File: config.mk
export PLATFORM = ihp-sg13g2
export DESIGN_NAME = fp_norm_seq
export DESIGN_NICKNAME = d
export VERILOG_FILES = /design/src/rtl/fp_norm_seq.sv
export SDC_FILE = /design/constraint.sdc
export NUM_CORES = 1
export LEC_CHECK = 0
export ABC_AREA = 1
export CAP_MARGIN = 20
export CORE_MARGIN = 20
export CORE_UTILIZATION = 40
export DETAILED_ROUTE_END_ITERATION = 10
export DONT_BUFFER_PORTS = 1
export GPL_TIMING_DRIVEN = 0
export HOLD_SLACK_MARGIN = 0.1
export PLACE_DENSITY_LB_ADDON = 0.08
export SETUP_SLACK_MARGIN = 0.5
export SLEW_MARGIN = 40
export SYNTH_ARGS = -nofsm -noshare
export SYNTH_HDL_FRONTEND = slang
export SYNTH_SLANG_ARGS = --single-unit
File: constraint.sdc
create_clock -name clk -period 4.78 [get_ports clk]
set_clock_uncertainty 0.2 [all_clocks]
set_input_delay 0.239 -clock clk [delete_from_list [all_inputs] [get_ports clk]]
set_output_delay 0.239 -clock clk [all_outputs]
set_load 0.05 [all_outputs]
File: src/rtl/fp_norm_seq.sv
`default_nettype none
// ============================================================================
//  Module   : fp_norm_seq
//  Purpose  : Sequential post-adder normalizer for single-precision add/sub.
//             Takes the 25-bit two's-complement mantissa sum and provisional
//             biased exponent, recovers sign/magnitude, then normalizes one
//             bit position per cycle.
//             The result is presented as sign/exponent/fraction behind a
//             valid/ready handshake.
//  Ports    : clk, rst (sync, active-high)
//             in_valid/in_ready, sum_in[24:0], exp_in[7:0]  - input side
//             out_valid/out_ready, sign_out, exp_out[7:0],
//             frac_out[22:0], zero_out, ovf_out, udf_out    - result side
//  Options  : FP_NORM_ROUND_EN - round-half-to-even on right shifts
//             (default: truncate)
//  Revision : 1.0 - initial release
// ============================================================================
module fp_norm_seq (
    input  logic        clk,
    input  logic        rst,
    input  logic        in_valid,
    output logic        in_ready,
    input  logic [24:0] sum_in,
    input  logic [7:0]  exp_in,
    output logic        out_valid,
    input  logic        out_ready,
    output logic        sign_out,
    output logic [7:0]  exp_out,
    output logic [22:0] frac_out,
    output logic        zero_out,
    output logic        ovf_out,
    output logic        udf_out
);

    localparam logic [1:0] C_ST_IDLE = 2'd0;
    localparam logic [1:0] C_ST_NORM = 2'd1;
    localparam logic [1:0] C_ST_DONE = 2'd2;

    logic [1:0]  r_state_q,  w_state_d;
    logic        r_ready_q,  w_ready_d;
    logic        r_sign_q,   w_sign_d;
    logic [24:0] r_mag_q,    w_mag_d;
    logic [7:0]  r_exp_q,    w_exp_d;
    logic        r_oval_q,   w_oval_d;
    logic        r_osign_q,  w_osign_d;
    logic [7:0]  r_oexp_q,   w_oexp_d;
    logic [22:0] r_ofrac_q,  w_ofrac_d;
    logic        r_ozero_q,  w_ozero_d;
    logic        r_oovf_q,   w_oovf_d;
    logic        r_oudf_q,   w_oudf_d;

    // Magnitude after a one-position right shift.
    logic [24:0] w_mag_rsh;
`ifdef FP_NORM_ROUND_EN
    // Round half to even: bump when dropped bit and new LSB are both set.
    // A carry into bit 24 is picked up by a further right-shift cycle.
    assign w_mag_rsh = {1'b0, r_mag_q[24:1]} + {24'd0, r_mag_q[0] & r_mag_q[1]};
`else
    assign w_mag_rsh = {1'b0, r_mag_q[24:1]};
`endif

    always_comb begin
        w_state_d = r_state_q;
        w_sign_d  = r_sign_q;
        w_mag_d   = r_mag_q;
        w_exp_d   = r_exp_q;
        w_oval_d  = r_oval_q;
        w_osign_d = r_osign_q;
        w_oexp_d  = r_oexp_q;
        w_ofrac_d = r_ofrac_q;
        w_ozero_d = r_ozero_q;
        w_oovf_d  = r_oovf_q;
        w_oudf_d  = r_oudf_q;

        case (r_state_q)
            C_ST_IDLE: begin
                if (in_valid && r_ready_q) begin
                    w_sign_d  = sum_in[24];
                    // -2^24 wraps to itself, leaving bit 24 set for a right shift.
                    w_mag_d   = sum_in[24] ? (~sum_in + 25'd1) : sum_in;
                    w_exp_d   = exp_in;
                    w_state_d = C_ST_NORM;
                end
            end

            C_ST_NORM: begin
                if (r_exp_q == 8'hFF) begin
                    // Special operand: pass the fraction through untouched.
                    w_state_d = C_ST_DONE;
                    w_oval_d  = 1'b1;
                    w_osign_d = r_sign_q;
                    w_oexp_d  = 8'hFF;
                    w_ofrac_d = r_mag_q[22:0];
                    w_ozero_d = 1'b0;
                    w_oovf_d  = 1'b0;
                    w_oudf_d  = 1'b0;
                end else if (r_mag_q == 25'd0) begin
                    w_state_d = C_ST_DONE;
                    w_oval_d  = 1'b1;
                    w_osign_d = 1'b0;
                    w_oexp_d  = 8'd0;
                    w_ofrac_d = 23'd0;
                    w_ozero_d = 1'b1;
                    w_oovf_d  = 1'b0;
                    w_oudf_d  = 1'b0;
                end else if (r_mag_q[24]) begin
                    w_mag_d = w_mag_rsh;
                    w_exp_d = r_exp_q + 8'd1;
                    if (r_exp_q == 8'hFE) begin
                        // Incremented exponent hits 255: infinity.
                        w_state_d = C_ST_DONE;
                        w_oval_d  = 1'b1;
                        w_osign_d = r_sign_q;
                        w_oexp_d  = 8'hFF;
                        w_ofrac_d = 23'd0;
                        w_ozero_d = 1'b0;
                        w_oovf_d  = 1'b1;
                        w_oudf_d  = 1'b0;
                    end
                end else if (r_mag_q[23]) begin
                    w_state_d = C_ST_DONE;
                    w_oval_d  = 1'b1;
                    w_osign_d = r_sign_q;
                    w_oexp_d  = r_exp_q;
                    w_ofrac_d = r_mag_q[22:0];
                    w_ozero_d = 1'b0;
                    w_oovf_d  = 1'b0;
                    w_oudf_d  = 1'b0;
                end else if (r_exp_q <= 8'd1) begin
                    // No exponent range left to shift into: denormal.
                    w_state_d = C_ST_DONE;
                    w_oval_d  = 1'b1;
                    w_osign_d = r_sign_q;
                    w_oexp_d  = 8'd0;
                    w_ofrac_d = r_mag_q[22:0];
                    w_ozero_d = 1'b0;
                    w_oovf_d  = 1'b0;
                    w_oudf_d  = 1'b1;
                end else begin
                    w_mag_d = {r_mag_q[23:0], 1'b0};
                    w_exp_d = r_exp_q - 8'd1;
                end
            end

            C_ST_DONE: begin
                if (out_ready) begin
                    w_oval_d  = 1'b0;
                    w_state_d = C_ST_IDLE;
                end
            end

            default: begin
                w_state_d = C_ST_IDLE;
            end
        endcase

        // Registered decode of the next state keeps in_ready low during reset.
        w_ready_d = (w_state_d == C_ST_IDLE);
    end

    always_ff @(posedge clk) begin
        if (rst) begin
            r_state_q <= C_ST_IDLE;
            r_ready_q <= 1'b0;
            r_sign_q  <= 1'b0;
            r_mag_q   <= 25'd0;
            r_exp_q   <= 8'd0;
            r_oval_q  <= 1'b0;
            r_osign_q <= 1'b0;
            r_oexp_q  <= 8'd0;
            r_ofrac_q <= 23'd0;
            r_ozero_q <= 1'b0;
            r_oovf_q  <= 1'b0;
            r_oudf_q  <= 1'b0;
        end else begin
            r_state_q <= w_state_d;
            r_ready_q <= w_ready_d;
            r_sign_q  <= w_sign_d;
            r_mag_q   <= w_mag_d;
            r_exp_q   <= w_exp_d;
            r_oval_q  <= w_oval_d;
            r_osign_q <= w_osign_d;
            r_oexp_q  <= w_oexp_d;
            r_ofrac_q <= w_ofrac_d;
            r_ozero_q <= w_ozero_d;
            r_oovf_q  <= w_oovf_d;
            r_oudf_q  <= w_oudf_d;
        end
    end

    assign in_ready  = r_ready_q;
    assign out_valid = r_oval_q;
    assign sign_out  = r_osign_q;
    assign exp_out   = r_oexp_q;
    assign frac_out  = r_ofrac_q;
    assign zero_out  = r_ozero_q;
    assign ovf_out   = r_oovf_q;
    assign udf_out   = r_oudf_q;

endmodule
`default_nettype wire

File: ihp-sg13g2_excerpts/config.mk
# Excerpt of ihp-sg13g2/config.mk
# A value set with ?= is a default, which the design's own settings replace.
export DONT_USE_CELLS += \
sg13g2_lgcp_1 \
sg13g2_sighold \
sg13g2_slgcp_1 \
sg13g2_dfrbp_2
export IO_PLACER_V ?= Metal2
export IO_PLACER_H ?= Metal3
export CORE_MARGIN ?= 17.5
export PLACE_DENSITY ?= 0.65
export MIN_ROUTING_LAYER    ?= Metal2
export MAX_ROUTING_LAYER    ?= Metal5
File: ihp-sg13g2_excerpts/tech.lef
# Excerpt of ihp-sg13g2/lef/sg13g2_tech.lef
LAYER Metal1
  TYPE ROUTING ;
  DIRECTION HORIZONTAL ;
  PITCH 0.42 ;
  WIDTH 0.16 ;
END Metal1
LAYER Metal2
  TYPE ROUTING ;
  DIRECTION VERTICAL ;
  PITCH 0.48 ;
  WIDTH 0.20 ;
END Metal2
LAYER Metal3
  TYPE ROUTING ;
  DIRECTION HORIZONTAL ;
  PITCH 0.42 ;
  WIDTH 0.20 ;
END Metal3
LAYER Metal4
  TYPE ROUTING ;
  DIRECTION VERTICAL ;
  PITCH 0.48 ;
  WIDTH 0.20 ;
END Metal4
LAYER Metal5
  TYPE ROUTING ;
  DIRECTION HORIZONTAL ;
  PITCH 0.42 ;
  WIDTH 0.20 ;
END Metal5
# Excerpt of ihp-sg13g2/lef/sg13g2_stdcell.lef
SITE CoreSite
  CLASS CORE ;
  SIZE 0.48 BY 3.78 ;
END CoreSite
File: ihp-sg13g2_excerpts/setRC.tcl
# Excerpt of ihp-sg13g2/setRC.tcl
# kohm/um and pF/um, for estimates until the routed wires are extracted.
set_layer_rc -layer Metal2 -resistance 2.53519E-03 -capacitance 1.69121E-04
set_layer_rc -layer Metal3 -resistance 1.54329E-03 -capacitance 1.82832E-04
set_layer_rc -layer Metal4 -resistance 6.31424E-04 -capacitance 1.66454E-04
set_layer_rc -layer Metal5 -resistance 6.84051E-04 -capacitance 8.57431E-05
set_wire_rc -signal -resistance 2.07259E-03 -capacitance 1.73072E-04
set_wire_rc -clock -resistance 2.48603E-03 -capacitance 1.44812E-04
File: ihp-sg13g2_excerpts/cells.lib
/* An excerpt, not the whole library; the values are those that the flow read. It holds, for a
   selection of cell families, the type with the most instances after synthesis of run 1. Some cells
   of the worst setup path after layout of run 1 are included. Delay tables are given for some arcs
   of that path, cut to the rows and columns near its slews and loads. Further tables are examples,
   with their first few index points only. Everything else is left out. */
/* ihp-sg13g2/lib/sg13g2_stdcell_typ_1p20V_25C.lib */
library (sg13g2_stdcell_typ_1p20V_25C) {
  delay_model : table_lookup;
  capacitive_load_unit (1,pf);
  leakage_power_unit : "1pW";
  time_unit : "1ns";
  voltage_unit : "1V";
  nom_temperature : 25;
  nom_voltage : 1.2;
  operating_conditions (sg13g2_stdcell_typ_1p20V_25C) {
    process : 1;
    temperature : 25;
    voltage : 1.2;
  }
  lu_table_template (TIMING_DELAY_7x7ds1) {
    variable_1 : input_net_transition;
    variable_2 : total_output_net_capacitance;
  }
  power_lut_template (passive_POWER_7x1ds1) {
    variable_1 : input_transition_time;
  }
  cell (sg13g2_a21oi_1) {
    area : 9.072;
    cell_leakage_power : 114.477;
    pin (Y) {
      direction : "output";
      function : "!((A1*A2)+B1)";
      max_capacitance : 0.3;
    }
    pin (A1) {
      direction : "input";
      capacitance : 0.00301392;
      rise_capacitance : 0.00298592;
      fall_capacitance : 0.00304192;
    }
    pin (A2) {
      direction : "input";
      capacitance : 0.00304949;
      rise_capacitance : 0.00309582;
      fall_capacitance : 0.00300316;
    }
    pin (B1) {
      direction : "input";
      capacitance : 0.00287829;
      rise_capacitance : 0.0029488;
      fall_capacitance : 0.00280779;
    }
  }
  cell (sg13g2_a21oi_2) {
    area : 14.5152;
    pin (Y) {
      direction : "output";
      function : "!((A1*A2)+B1)";
      max_capacitance : 0.6;
      timing () {
        related_pin : "A2";
        timing_sense : negative_unate;
        timing_type : combinational;
        cell_rise (TIMING_DELAY_7x7ds1) {
          index_1 ("0.0186, 0.0966");
          index_2 ("0.001, 0.0468");
          values ( \
            "0.0509954, 0.185723", \
            "0.0785486, 0.218856" \
          );
        }
      }
    }
    pin (A1) {
      direction : "input";
      capacitance : 0.00581304;
      rise_capacitance : 0.00575811;
      fall_capacitance : 0.00586796;
    }
    pin (A2) {
      direction : "input";
      capacitance : 0.00608028;
      rise_capacitance : 0.00617136;
      fall_capacitance : 0.0059892;
    }
    pin (B1) {
      direction : "input";
      capacitance : 0.00564011;
      rise_capacitance : 0.00578165;
      fall_capacitance : 0.00549856;
    }
  }
  cell (sg13g2_dfrbpq_1) {
    area : 48.9888;
    cell_leakage_power : 510.516;
    pin (Q) {
      direction : "output";
      function : "IQ";
      max_capacitance : 0.3;
    }
    pin (CLK) {
      direction : "input";
      capacitance : 0.00276968;
      rise_capacitance : 0.00296935;
      fall_capacitance : 0.00253673;
      internal_power () {
        rise_power (passive_POWER_7x1ds1) {
          index_1 ("0.0186, 0.0966");
          values ( \
            "0.0110468, 0.0106605" \
          );
        }
      }
    }
    pin (D) {
      direction : "input";
      capacitance : 0.00141962;
      rise_capacitance : 0.00140953;
      fall_capacitance : 0.00142972;
    }
    pin (RESET_B) {
      direction : "input";
      capacitance : 0.00508666;
      rise_capacitance : 0.00509659;
      fall_capacitance : 0.00507838;
    }
    ff (IQ,IQN) {
      clear : "RESET_B'";
      clocked_on : "CLK";
      next_state : "D";
    }
  }
  cell (sg13g2_dlygate4sd3_1) {
    area : 16.3296;
    pin (X) {
      direction : "output";
      function : "A";
      max_capacitance : 0.3;
      timing () {
        related_pin : "A";
        timing_sense : positive_unate;
        timing_type : combinational;
        cell_rise (TIMING_DELAY_7x7ds1) {
          index_1 ("0.0186, 0.0966");
          index_2 ("0.001, 0.0234");
          values ( \
            "0.345051, 0.422955", \
            "0.385669, 0.463611" \
          );
        }
      }
    }
    pin (A) {
      direction : "input";
      capacitance : 0.00150175;
      rise_capacitance : 0.00148316;
      fall_capacitance : 0.00152035;
    }
  }
  cell (sg13g2_nand2_2) {
    area : 10.8864;
    pin (Y) {
      direction : "output";
      function : "!(A*B)";
      max_capacitance : 0.6;
      timing () {
        related_pin : "A";
        timing_sense : negative_unate;
        timing_type : combinational;
        cell_rise (TIMING_DELAY_7x7ds1) {
          index_1 ("0.0966, 0.174, 0.3294");
          index_2 ("0.001, 0.0468, 0.078");
          values ( \
            "0.0389719, 0.129352, 0.17423", \
            "0.0479238, 0.162963, 0.213153", \
            "0.0586559, 0.215349, 0.278572" \
          );
        }
      }
    }
    pin (A) {
      direction : "input";
      capacitance : 0.00559162;
      rise_capacitance : 0.00568422;
      fall_capacitance : 0.00549903;
    }
    pin (B) {
      direction : "input";
      capacitance : 0.00571313;
      rise_capacitance : 0.00595231;
      fall_capacitance : 0.00547395;
    }
  }
  cell (sg13g2_nor2_1) {
    area : 7.2576;
    cell_leakage_power : 82.9235;
    pin (Y) {
      direction : "output";
      function : "!(A+B)";
      max_capacitance : 0.3;
    }
    pin (A) {
      direction : "input";
      capacitance : 0.00304068;
      rise_capacitance : 0.00301218;
      fall_capacitance : 0.00306918;
    }
    pin (B) {
      direction : "input";
      capacitance : 0.00291906;
      rise_capacitance : 0.00299277;
      fall_capacitance : 0.00284534;
    }
  }
  cell (sg13g2_nor3_2) {
    area : 16.3296;
    pin (Y) {
      direction : "output";
      function : "!(A+B+C)";
      max_capacitance : 0.6;
      timing () {
        related_pin : "C";
        timing_sense : negative_unate;
        timing_type : combinational;
        cell_rise (TIMING_DELAY_7x7ds1) {
          index_1 ("0.0966, 0.174, 0.3294, 0.6408");
          index_2 ("0.001, 0.0468");
          values ( \
            "0.0695274, 0.282839", \
            "0.0837911, 0.313448", \
            "0.103388, 0.372808", \
            "0.131708, 0.469908" \
          );
        }
      }
    }
    pin (A) {
      direction : "input";
      capacitance : 0.00575969;
      rise_capacitance : 0.00569391;
      fall_capacitance : 0.00582547;
    }
    pin (B) {
      direction : "input";
      capacitance : 0.0057518;
      rise_capacitance : 0.00575015;
      fall_capacitance : 0.00575344;
    }
    pin (C) {
      direction : "input";
      capacitance : 0.00557185;
      rise_capacitance : 0.00574315;
      fall_capacitance : 0.00540054;
    }
  }
  cell (sg13g2_o21ai_1) {
    area : 9.072;
    cell_leakage_power : 126.64;
    pin (Y) {
      direction : "output";
      function : "!((A1+A2)*B1)";
      max_capacitance : 0.3;
    }
    pin (A1) {
      direction : "input";
      capacitance : 0.00337155;
      rise_capacitance : 0.00346418;
      fall_capacitance : 0.00327892;
    }
    pin (A2) {
      direction : "input";
      capacitance : 0.0033406;
      rise_capacitance : 0.00352754;
      fall_capacitance : 0.00315366;
    }
    pin (B1) {
      direction : "input";
      capacitance : 0.00320963;
      rise_capacitance : 0.00329962;
      fall_capacitance : 0.00311964;
    }
  }
}
Yosys cells after proc, flatten, opt, wreduce, memory -nomap -nowiden
Index checks and enable logic that the tools add are counted.
- add/sub/neg operators: 3
- magnitude comparators: 1
- equality and inequality tests: 13
- mux-type cells: 63
- bitwise logic cells: 1
- reductions and logical operators: 12
- operators by type and width (cell ; number):
    two-way mux 23 bit ; 6
    two-way mux 25 bit ; 4
    two-way mux 8 bit ; 12
    two-way mux 24 bit ; 3
    case mux 25 bit (2 select lines) ; 1
    two-way mux 1 bit ; 26
    adder 25 x 1 -> 25 bit (second input constant) ; 1
    zero test 25 bit ; 1
    inverter 25 bit ; 1
    equality test 8 bit (second input constant) ; 2
    two-way mux 2 bit ; 8
    case mux 8 bit (2 select lines) ; 1
    adder 8 x 1 -> 8 bit (second input constant) ; 1
    less-or-equal comparator 8 x 1 -> 1 bit (second input constant) ; 1
    inequality test 2 bit (second input constant) ; 4
    AND reduction 4 bit ; 2
    subtractor 8 x 1 -> 8 bit (second input constant) ; 1
    inequality test 3 bit (second input constant) ; 2
    inequality test 6 bit (second input constant) ; 1
    case mux 2 bit (3 select lines) ; 1
    AND reduction 6 bit ; 1
    inequality test 5 bit (second input constant) ; 1
    nonzero test 5 bit ; 1
    zero test 2 bit ; 2
    other kinds (8) ; 9
- register bits after elaboration: 73
- input port bits: 37
- output and inout port bits: 37

Logic depth before layout (Yosys ltp)
Gate-level depths: netlist of run 1.
- depth after elaboration: 8
- mapped depth: 16
- gate-level depth less buffers: 13

Worst setup path after synthesis of run 1
No wires, ideal clock.
- kind: input port to flip-flop
- start: in sum_in[0]
- end: reg r_mag_q[20]
- setup time: 0.122 ns
- arrival time: 1.409 ns
- path slack: 3.049 ns
- cell stages on the path: 11
- buffers on the path: 0
- cells stage by stage: nor2_2 -> nand4_1 -> nor3_2 -> nand4_1 -> nor3_2 -> nand2_2 -> inv_4 -> nand3_1 -> nand3_1 -> nand3_1 -> a21oi_2
- longest elaborated chain between the ends: 5
- ends and longest elaborated chain (element ; line ; source):
    start, declared ; 23 ; input logic [24:0] sum_in,
    inverter 25 bit ; 80 ; w_mag_d = sum_in[24] ? (~sum_in + 25'd1) : sum_in;
    adder 25 x 1 -> 25 bit ; 80 ;
    two-way mux 25 bit ; 80 ;
    two-way mux 25 bit ; 77 ; if (in_valid && r_ready_q) begin
    case mux 25 bit (2 select lines) ; 75 ; case (r_state_q)
    end signal, assigned ; 179 ; r_mag_q <= w_mag_d;
    end, declared ; 42 ; logic [24:0] r_mag_q, w_mag_d;
No other way between the ends. The select of a mux whose other input is x is not followed.
A chain may end at the register's enable or synchronous reset.

Final worst setup path of run 1
- start: in sum_in[0]
- end: reg r_mag_q[23]
Same word-level chain as after synthesis.

Cells and area after synthesis of run 1, for the excerpt's cell types
- cells by type (library cell ; number ; area of all instances (sq um)):
    dfrbpq_1 ; 73 ; 3576.2
    nor2_1 ; 68 ; 493.5
    a21oi_1 ; 62 ; 562.5
    o21ai_1 ; 52 ; 471.7
    nand2_2 ; 5 ; 54.4
    nor3_2 ; 2 ; 32.7
    a21oi_2 ; 2 ; 29.0
    types not in the excerpt (23) ; 291 ; 2631.6
    total ; 555 ; 7851.7

Slew, load and delay along the final worst setup path of run 1
With extracted wires. A load is pins plus wire; the timer also models wire resistance, so a delay can differ from the table's value at that load.
- kind: input port to flip-flop
- input arrival: 0.2390 ns
- arcs (library cell ; timing arc ; transitions ; wire delay to the input (ns) ; input slew (ns) ; load capacitance (pF) ; cell delay (ns)):
    dlygate4sd3_1 ; A -> X ; fall -> fall ; 0.0000 ; 0.0001 ; 0.0206 ; 0.4172
    nor2_2 ; A -> Y ; fall -> rise ; 0.0001 ; 0.0942 ; 0.0122 ; 0.0990
    nand4_1 ; A -> Y ; rise -> fall ; 0.0001 ; 0.0712 ; 0.0162 ; 0.1992
    nor3_2 ; C -> Y ; fall -> rise ; 0.0002 ; 0.2069 ; 0.0175 ; 0.1738
    nand4_1 ; A -> Y ; rise -> fall ; 0.0003 ; 0.1613 ; 0.0217 ; 0.2817
    nor3_2 ; C -> Y ; fall -> rise ; 0.0004 ; 0.2740 ; 0.0266 ; 0.2387
    nand2_2 ; A -> Y ; rise -> fall ; 0.0007 ; 0.2249 ; 0.0232 ; 0.1425
    nand2_2 ; A -> Y ; fall -> rise ; 0.0002 ; 0.1126 ; 0.0156 ; 0.0712
    nand4_1 ; A -> Y ; rise -> fall ; 0.0001 ; 0.0564 ; 0.0106 ; 0.1480
    nand2_1 ; A -> Y ; fall -> rise ; 0.0002 ; 0.1536 ; 0.0078 ; 0.0826
    nand2_2 ; A -> Y ; rise -> fall ; 0.0001 ; 0.0678 ; 0.0026 ; 0.0448
    dlygate4sd3_1 ; A -> X ; fall -> fall ; 0.0000 ; 0.0299 ; 0.0068 ; 0.3854
    a21oi_2 ; A2 -> Y ; fall -> rise ; 0.0001 ; 0.0474 ; 0.0031 ; 0.0673
    dlygate4sd3_1 ; A -> X ; rise -> rise ; 0.0000 ; 0.0457 ; 0.0024 ; 0.3639
- arrival time: 2.9567 ns
- data required time: 4.7599 ns
- path slack: 1.8032 ns

==> flow_summary.toml, run 1 <==
[critical_path]
cp.buffers_inverters = 3
cp_max_fo = 5
crit_path_top_delay_cell = "dlygate4sd3_1"
path_depth = 14
crit_chain = "dlygate4sd3_1, nor2_2, nand4_1, nor3_2, nand4_1, nor3_2, nand2_2, nand2_2, nand4_1, nand2_1, nand2_2, dlygate4sd3_1, a21oi_2, dlygate4sd3_1"
rr_worst_depth = 12
required_ns = 4.76
worst_setup_path_end_kind = "register"
worstSetupStartpointType = "input port"
crit_family = "simple AND/OR/NAND/NOR gates"
cp_slowest_stage_delay_ns = 0.42
arrival_ns = 2.96
worstSetupPathType = "input port to register"

[drt]
drt_first_iter_violations = 334
metal3_length_um = 9410
via_per_inst = 6.19
drtAntennaViolNets = 0
via_count = 4608
wl_um = 21700
routedWlPerCell_um = 29.2
wl_metal4_um = 1070
firstDrtPassIters = 5
wl_metal2_um = 11300
drcViolationCount = 0

[sta]
fmax_mhz = 336
finalSetupTns_ns = 0
worst_pin_slew_ns = 0.467
period_minus_slack_ns = 2.98
finalSetupViolCount = 0
drv_fanout = 1
rsz0062_at_grt = "false"
min_period_over_period_pct = 62.3
hold_viol = 0
slew_viol_final = 0
slew_headroom_pct = 81.4

[final_layout]
layout-drive-gt1-share_pct = 5.65
num-nets-final = 776
final_cells = 744
final_cell_mix = "dfrbpq_1, tiehi, nor2_1, buf_1, a21oi_1"
antenna_cells = 0
syn2layout_area_growth_pct = 31.7
n_fill_cell = 1114

[clock_network]
cts_resized = 0
clock_path_buffers = 2
hold_buffers = 56
cts.clk_slew.worst_paths_ns = 0.03
cts-htree-levels = 4
clock_sinks = 73
clk_latency_ns = 0.30
cts_root_buf = "buf_8"
cts_setup_buffers = 0
cts_tree = "done"
cts_buffers = 17

[synth]
syn_inst = 555
synth.distinct_cells = 30
synth-seq-cells = 73
yosys_warnings = 1
yosysSeqAreaShare_pct = 45.5
syn_area_um2 = 7850
synth_ff_type = "dfrbpq_1"
syn_area_per_cell_um2 = 14.1

[global_routing]
grt-ovfl-total = 0
metal3_usage_pct = 14.2
metal2_usage_pct = 23.7
gr-usage-all-layers_pct = 9.23
grtUsagemetal4_pct = 0.151
grt_busiest_layer = "Metal2"
antenna_found_initial = 0
grt_pass1_vias = 4695
grt_max_degree = 17
grt_pass1_wl_um = 33600

[run_status]
failed_checks = "max-fanout violations"
status = "finished with violations"

[job]
cap_violations = 0

[power]
intPower_mw = 1.70
switching_power_uw = 704
p_leak_nw = 597
clkPwrFrac_pct = 30.0
seqPwrFrac_pct = 46.7
ir_worst_vdd_mv = 3.39
switching_share_pct = 29.2
power_density_nw_per_um2 = 233
pwr-share-comb_pct = 23.3

[placement]
dp.cells = 664
portBuffers = 0
gp_congestion = 0.511
hpwlAfterDp_um = 16500

[floorplanning]
start_util_pct = 41.3
rows = 36
dieArea_um2 = 32400
die_y_um = 180
ioPinCount = 74
chipWidth_um = 180
nWellTaps = 0
core_area_um2 = 19000

[worst_hold_path]
hold_class = "input port to register"
holdPathStages = 6
-- worst min-delay path: stages --
cell and delay, ns:
nor2_1 0.04, nand3_1 0.04, nand3b_1 0.08, nand3_1 0.07
nand3_1 0.06, a21oi_1 0.05
-- state kept, by name (all words and copies together) (netlist names) --
signal and cells:
udf_out 1, out_valid 1, frac_out 23, r_sign_q 1
zero_out 1, sign_out 1, ovf_out 1, r_state_q 2
r_exp_q 8, r_mag_q 25, exp_out 8, in_ready 1
-- metrics by stage --
step	utilization, %	total power [mW]	hold WS [ns]	setup WS, ns	instance area [um2]
6_report	54.4	2.41	0.119	1.80	10300
3_5_place_dp	45.5	1.64	0.0877	2.30	8640
3_3_place_gp	44.1	1.60	0.0839	2.68	8380
5_1_grt	54.4	2.52	0.131	1.59	10300
2_1_floorplan	-	1.45	0.0694	3.05	8380
4_1_cts	54.4	2.41	0.101	1.80	10300
-- per-layer routing --
metal	vias up	part of all wire, %
Metal5	-	0.037
Metal3	150	43
Metal1	2331	-
Metal2	2125	52
Metal4	2	4.9
-- kinds of logic after synthesis --
family                    after synthesis  synth area share (%)
and+or+nand+nor                       219                  24.3
AOI/OAI and AO/OA                     171                  22.3
buffers and inverters                  89                  7.42
DFF                                    73                  45.5
xor gates and xnor gates                2                 0.370
other                                   1                0.0924
-- path summary, 6_finish.rpt --
check,start,end,slack [ns]
setup / recovery,sum_in[0],r_mag_q[23]$_SDFFE_PP0P_,1.80
hold / removal,sum_in[18],r_mag_q[22]$_SDFFE_PP0P_,0.12
setup reg to reg,r_state_q[0]$_SDFF_PP0_,r_mag_q[9]$_SDFFE_PP0P_,2.25
hold reg to reg,r_exp_q[7]$_SDFFE_PP0P_,r_exp_q[7]$_SDFFE_PP0P_,0.14
-- final cells by class --
type / count / area [um2] / share of cell area, %
multi-input combinational: 392 / 3690 / 35.6
sequential: 73 / 3580 / 34.6
timing repair buffer: 93 / 1180 / 11.4
clock buffer: 17 / 749 / 7.24
tie: 73 / 530 / 5.12
inverter: 53 / 294 / 2.84
buffer: 36 / 288 / 2.79
clock inverter: 7 / 38.1 / 0.368
-- cells in the mapped netlist (4+ instances only) --
cell / instances / area [um2]
a21o_1: 4 / 50.8
a21oi_1: 62 / 562
a221oi_1: 23 / 334
a22oi_1: 28 / 304
buf_1: 27 / 196
buf_2: 7 / 63.5
dfrbpq_1: 73 / 3580
inv_1: 52 / 283
nand2_1: 44 / 319
nand2_2: 5 / 54.4
nand2b_1: 5 / 45.4
nand3_1: 35 / 318
nand3b_1: 11 / 140
nand4_1: 8 / 87.1
nor2_1: 68 / 494
nor2_2: 4 / 43.5
nor2b_1: 5 / 45.4
nor3_1: 23 / 209
nor4_1: 4 / 43.5
o21ai_1: 52 / 472
-- power by group through the flow --
stage          Combinational, mW  Clock [mW]  Sequential (mW)
2_1_floorplan              0.351           0             1.10
3_5_place_dp               0.505           0             1.13
3_3_place_gp               0.468           0             1.13
4_1_cts                    0.552       0.733             1.13
5_1_grt                    0.621       0.762             1.14
6_report                   0.560       0.723             1.13
Note: power is estimated with default switching activity, not from simulation.
==> inputs of run 2 (changes only) <==
==> constraint.sdc (replaced) <==
create_clock -name clk -period 3 [get_ports clk]
set_clock_uncertainty 0.2 [all_clocks]
set_input_delay 0.15 -clock clk [delete_from_list [all_inputs] [get_ports clk]]
set_output_delay 0.15 -clock clk [all_outputs]
set_load 0.05 [all_outputs]
==> run 2 against run 1 <==
Net effect: the run still ends with max-fanout violations unresolved; global-route usage is essentially flat; cell count up 2.2%; non-clock buffer count rose by 16; count of clock-buffer cells in the layout stayed put; hold slack better by 0.022 ns; register-to-register slack worse by 1.6 ns; via count rose by 1.9%; die area is the same; wire length increased by 1.3%; sequential cell count did not move; first-iteration DRC count grew 1.8%; sequential share of layout area down 0.83 points; critical path type unchanged; largest cell class unchanged; largest power group unchanged; highest routed layer unchanged.
==> flow_summary.toml, run 2 (same netlist as run 1, synthesis figures left out) <==
[sta]
fmax_mhz = 416
finalSetupViolCount = 0
worst_pin_slew_ns = 0.491
hold_viol = 0
slew_headroom_pct = 80.4
finalSetupTns_ns = 0
rsz0062_at_grt = "false"
period_minus_slack_ns = 2.40
drv_fanout = 1
slew_viol_final = 0
min_period_over_period_pct = 80.0
hold_slack_ns = 0.141

[final_layout]
final_cells = 760
finish.utilization_pct = 55.8
num-nets-final = 792
top_register = "r_mag_q"
largest_reg_flops = 25
layout-drive-gt1-share_pct = 6.45
final_cell_mix = "dfrbpq_1, tiehi, dlygate4sd3_1, nor2_1"
syn2layout_area_growth_pct = 35.0
antenna_cells = 0

[floorplanning]
nWellTaps = 0
ioPinCount = 74
dieArea_um2 = 32400
core_area_um2 = 19000
start_util_pct = 41.3
rows = 36
chipWidth_um = 180
die_y_um = 180

[global_routing]
grt-ovfl-total = 0
gr-usage-all-layers_pct = 9.25
grt_pass1_vias = 4713
grt_pass1_wl_um = 33700
grt_max_degree = 17
antenna_found_initial = 0

[power]
p_leak_nw = 587
ir_worst_vdd_mv = 5.16
seqPwrFrac_pct = 46.4
pwr-share-comb_pct = 23.9
clkPwrFrac_pct = 29.7
switching_share_pct = 29.0
switching_power_mw = 1.12
intPower_mw = 2.74
power_density_nw_per_um2 = 365

[drt]
drt_first_iter_violations = 340
drtAntennaViolNets = 0
via_per_inst = 6.18
drcViolationCount = 0
routedWlPerCell_um = 29.0
firstDrtPassIters = 5
wl_um = 22000
via_count = 4695

[critical_path]
worstSetupPathType = "input port to register"
arrival_ns = 2.38
crit_chain = "nor2_2, nand4_1, nor3_2, nand4_1, buf_2, nor3_2, nand2_2, nand2_2, nand4_1, nand2_1, nand2_2, dlygate4sd3_1, a21oi_2, dlygate4sd3_1"
cp_max_fo = 5
worst_setup_path_end_kind = "register"
r2r_setup_slack_ns = 0.62
crit_family = "simple AND/OR/NAND/NOR gates"
cp_slowest_stage_delay_ns = 0.39
crit_path_top_delay_cell = "dlygate4sd3_1"
required_ns = 2.98
worstSetupStartpointType = "input port"
cp.buffers_inverters = 3

[worst_hold_path]
hold_class = "register to register"

[run_status]
failed_checks = "max-fanout violations"
status = "finished with violations"

[clock_network]
cts_buffers = 17
clock_path_buffers = 2
clock_sinks = 73
clk_latency_ns = 0.30
cts.clk_slew.worst_paths_ns = 0.03
cts-htree-levels = 4
cts_root_buf = "buf_8"
cts_tree = "done"

[job]
cap_violations = 0

[placement]
portBuffers = 0
hpwlAfterDp_um = 16500
dp.cells = 664
gp_congestion = 0.511
==> run 2: timing repair <==
| action | 4_1_cts | 5_1_grt |
|---|---|---|
| setup buffers | 0 | 4 |
| hold buffers | 68 | 0 |
| resized for setup | 0 | 5 |
| endpoints found under the hold margin | 39 | 0 |
| setup endpoints to repair | 0 | 31 |
==> run 2: worst paths after layout <==
path                                         startpoint                        to  cells after the start
worst min-delay path            r_exp_q[7]$_SDFFE_PP0P_   r_exp_q[7]$_SDFFE_PP0P_                      2
worst max-delay path                          sum_in[0]  r_mag_q[23]$_SDFFE_PP0P_                     14
worst max register to register  r_state_q[0]$_SDFF_PP0_   r_mag_q[0]$_SDFFE_PP0P_                     12
worst min register to register  r_exp_q[7]$_SDFFE_PP0P_   r_exp_q[7]$_SDFFE_PP0P_                      2
==> run 2: layout make-up <==
| cell class | count | area (um2) |
|---|---|---|
| Buffer | 36 | 288 |
| Clock buffer | 17 | 749 |
| Clock inverter | 7 | 38.1 |
| Fill cell | 1096 | 8410 |
| Inverter | 53 | 294 |
| Multi-Input combinational cell | 392 | 3690 |
| Sequential cell | 73 | 3580 |
| Tie cell | 73 | 530 |
| Timing Repair Buffer | 109 | 1430 |
==> run 2: worst reg2reg max path, stage by stage, from the launching register on <==
cell and delay, ns:
dfrbpq_1 0.18, inv_1 0.05, nor2_2 0.16, inv_1 0.09, buf_1 0.11, buf_1 0.17, nor2_1 0.16, buf_1 0.15
buf_1 0.20, buf_1 0.18, a22oi_1 0.09, dlygate4sd3_1 0.41, a21oi_1 0.10
==> run 2: stage by stage <==
| stage | total power [mW] | worst slack (ns) | cell area [um2] |
|---|---|---|---|
| finish | 3.87 | 0.599 | 10600 |
| global route | 4.05 | 0.502 | 10600 |
| detailed placement | 2.61 | 0.520 | 8640 |
| CTS | 3.87 | 0.503 | 10500 |
| floorplan | 2.30 | 1.36 | 8380 |
| global placement | 2.55 | 0.900 | 8380 |
==> run 2: power groups by stage <==
stage	Sequential, mW	Clock, mW	Combinational, mW
floorplan	1.75	0	0.559
global placement	1.80	0	0.746
detailed placement	1.81	0	0.804
CTS	1.80	1.17	0.902
global route	1.82	1.21	1.02
finish	1.79	1.15	0.925
==> run 2: routing by layer <==
layer / wire length (um) / GRT usage (%)
Metal5: 21 / 0
Metal4: 960 / 0.0137
Metal3: 9500 / 14.2
Metal2: 11500 / 23.9
==> inputs of run 3 (changes only) <==
==> constraint.sdc (replaced) <==
create_clock -name clk -period 2.4 [get_ports clk]
set_clock_uncertainty 0.2 [all_clocks]
set_input_delay 0.12 -clock clk [delete_from_list [all_inputs] [get_ports clk]]
set_output_delay 0.12 -clock clk [all_outputs]
set_load 0.05 [all_outputs]
==> run 3 against run 2 <==
Net effect: the run still ends with max-fanout violations unresolved; power is 34% higher; highest routed layer unchanged; die area is the same; clock power up 26%; non-clock buffer count rose by 30; combinational power rose by 61%; global-route usage rose by 0.40 points; first-iteration DRC count is 11% higher; via count grew 4.3%; core utilization is 3.4 points higher; setup slack worse by 0.27 ns; largest cell class unchanged; count of clock-buffer cells in the layout did not move; sequential share of layout area fell by 1.8 points.
==> flow_summary.toml, run 3 (same netlist as run 1, synthesis figures left out) <==
[sta]
min_period_over_period_pct = 86.4
period_minus_slack_ns = 2.07
rsz0062_at_grt = "true"
finalSetupViolCount = 0
hold_viol = 0
drv_fanout = 1
slew_viol_final = 0
worst_pin_slew_ns = 0.266
slew_headroom_pct = 89.4
fmax_mhz = 482

[critical_path]
required_ns = 2.38
r2r_setup_slack_ns = 0.33
worst_setup_path_end_kind = "register"
rr_worst_depth = 24
reg2reg_from = "r_mag_q[23]$_SDFFE_PP0P_"
r2r_end = "exp_out[0]$_SDFFE_PP0P_"
arrival_ns = 2.05
worstSetupPathType = "register to register"
cp_max_fo = 2
worstSetupStartpointType = "register"

[drt]
via_per_inst = 6.20
drcViolationCount = 0
metal3_length_um = 9640
drtAntennaViolNets = 0
firstDrtPassIters = 5
routedWlPerCell_um = 29.2
wl_metal4_um = 1360
wl_um = 23100
wl_metal2_um = 12000
drt_first_iter_violations = 377
via_count = 4896

[final_layout]
n_fill_cell = 1049
final_common_cell = "buf_1"
regArea_um2 = 3600
finish.utilization_pct = 59.2
num-nets-final = 822
multi_input_area_um2 = 3820
syn2layout_area_growth_pct = 43.3
layout-drive-gt1-share_pct = 14.3
antenna_cells = 0
largest_reg_flops = 25
final_cell_mix = "buf_1, tiehi, dfrbpq_1, nor2_1, a21oi_1"
top_register = "r_mag_q"

[placement]
portBuffers = 0
gp_congestion = 0.511
hpwlAfterDp_um = 16500

[floorplanning]
nWellTaps = 0
chipWidth_um = 180
die_y_um = 180
start_util_pct = 41.3
dieArea_um2 = 32400
core_area_um2 = 19000
ioPinCount = 74
rows = 36

[power]
power_density_nw_per_um2 = 461
p_total_mw = 5.19
p_leak_nw = 561
ir_worst_vdd_mv = 20.0

[run_status]
failed_checks = "max-fanout violations"
status = "finished with violations"

[clock_network]
clk_latency_ns = 0.30
cts_tree = "done"
clock_sinks = 73
cts_buffers = 17
cts-htree-levels = 4
clock_path_buffers = 2
cts.clk_slew.worst_paths_ns = 0.03
cts_root_buf = "buf_8"

[global_routing]
gr-usage-all-layers_pct = 9.65
grt_pass1_wl_um = 35000
grt_pass1_vias = 4822
grt-ovfl-total = 0
grt_max_degree = 17
antenna_found_initial = 0

[worst_hold_path]
hold_class = "input port to register"
holdPathStages = 4
min_to = "frac_out[15]$_SDFFE_PP0P_"
hold_path.startpoint = "rst"

[job]
cap_violations = 0
-- run 3: changes by cell type in the layout (fill, tap and decap cells not counted), sizes merged --
cell         previous run  this run
dlygate4sd2             0         1
dlygate4sd3            68        55
buf                    94       136
-- run 3: where the power goes --
group          internal [mW]  total [mW]  switching [mW]
Combinational          0.678        1.49           0.812
Clock                   1.01        1.45           0.439
Sequential              1.98        2.25           0.270
-- run 3: worst max path at each step --
stage / start / to / depth (start not counted)
after floorplan: r_exp_q[3]$_SDFFE_PP0P_ / frac_out[10]$_SDFFE_PP0P_ / 13
after global placement: r_exp_q[3]$_SDFFE_PP0P_ / frac_out[18]$_SDFFE_PP0P_ / 13
after detailed placement: r_mag_q[23]$_SDFFE_PP0P_ / frac_out[15]$_SDFFE_PP0P_ / 18
after CTS: r_mag_q[16]$_SDFFE_PP0P_ / frac_out[12]$_SDFFE_PP0P_ / 15
after global routing: r_mag_q[23]$_SDFFE_PP0P_ / exp_out[0]$_SDFFE_PP0P_ / 24
final: r_mag_q[23]$_SDFFE_PP0P_ / exp_out[0]$_SDFFE_PP0P_ / 24
-- run 3: per-stage QoR --
| step | hold slack [ns] | cell area (um2) | TNS, ns | std cells | setup slack, ns |
|---|---|---|---|---|---|
| after global placement | 0.0683 | 8380 | 0 | 627 | 0.300 |
| after global routing | 0.112 | 11300 | 0 | 790 | 0.192 |
| final | 0.0869 | 11300 | 0 | 790 | 0.327 |
| after detailed placement | 0.0703 | 8640 | -0.796 | 664 | -0.0802 |
| after floorplan | 0.0619 | 8380 | 0 | 627 | 0.755 |
| after CTS | 0.101 | 10900 | 0 | 777 | 0.493 |
-- run 3: final cells by class --
class	count	area share (%)
clock inverter	7	0.339
timing repair buffer	139	16.1
multi-input combinational	392	33.9
buffer	36	3.56
tie	73	4.71
clock buffer	17	6.66
inverter	53	2.71
sequential	73	32.0
-- run 3: worst max-delay path, stage by stage (launching register included) --
cell      delay, ns
dfrbpq_1       0.18
buf_8          0.07
nor2_2         0.07
buf_1          0.08
buf_1          0.06
buf_1          0.06
buf_1          0.06
buf_1          0.06
buf_1          0.06
buf_1          0.07
buf_1          0.07
buf_1          0.06
buf_1          0.06
buf_1          0.06
buf_2          0.07
buf_1          0.07
buf_1          0.07
buf_1          0.06
buf_1          0.06
buf_1          0.07
buf_2          0.08
buf_8          0.07
a21oi_2        0.03
nor3_2         0.11
nor2_1         0.04
-- run 3: repair_timing --
| item | 4_1_cts | 5_1_grt |
|---|---|---|
| hold buffers | 55 | 1 |
| pin swaps | 12 | 14 |
| gates cloned | 0 | 0 |
| setup buffers | 34 | 12 |
| resized for setup | 57 | 49 |
| endpoints found under the hold margin | 40 | 1 |
| setup endpoints to repair | 66 | 68 |
-- run 3: layer usage --
metal | global-route usage [%] | part of all wire [%]
Metal2 | 25.3 | 52
Metal5 | 0 | 0.19
Metal3 | 14.4 | 42
Metal4 | 0.165 | 5.9
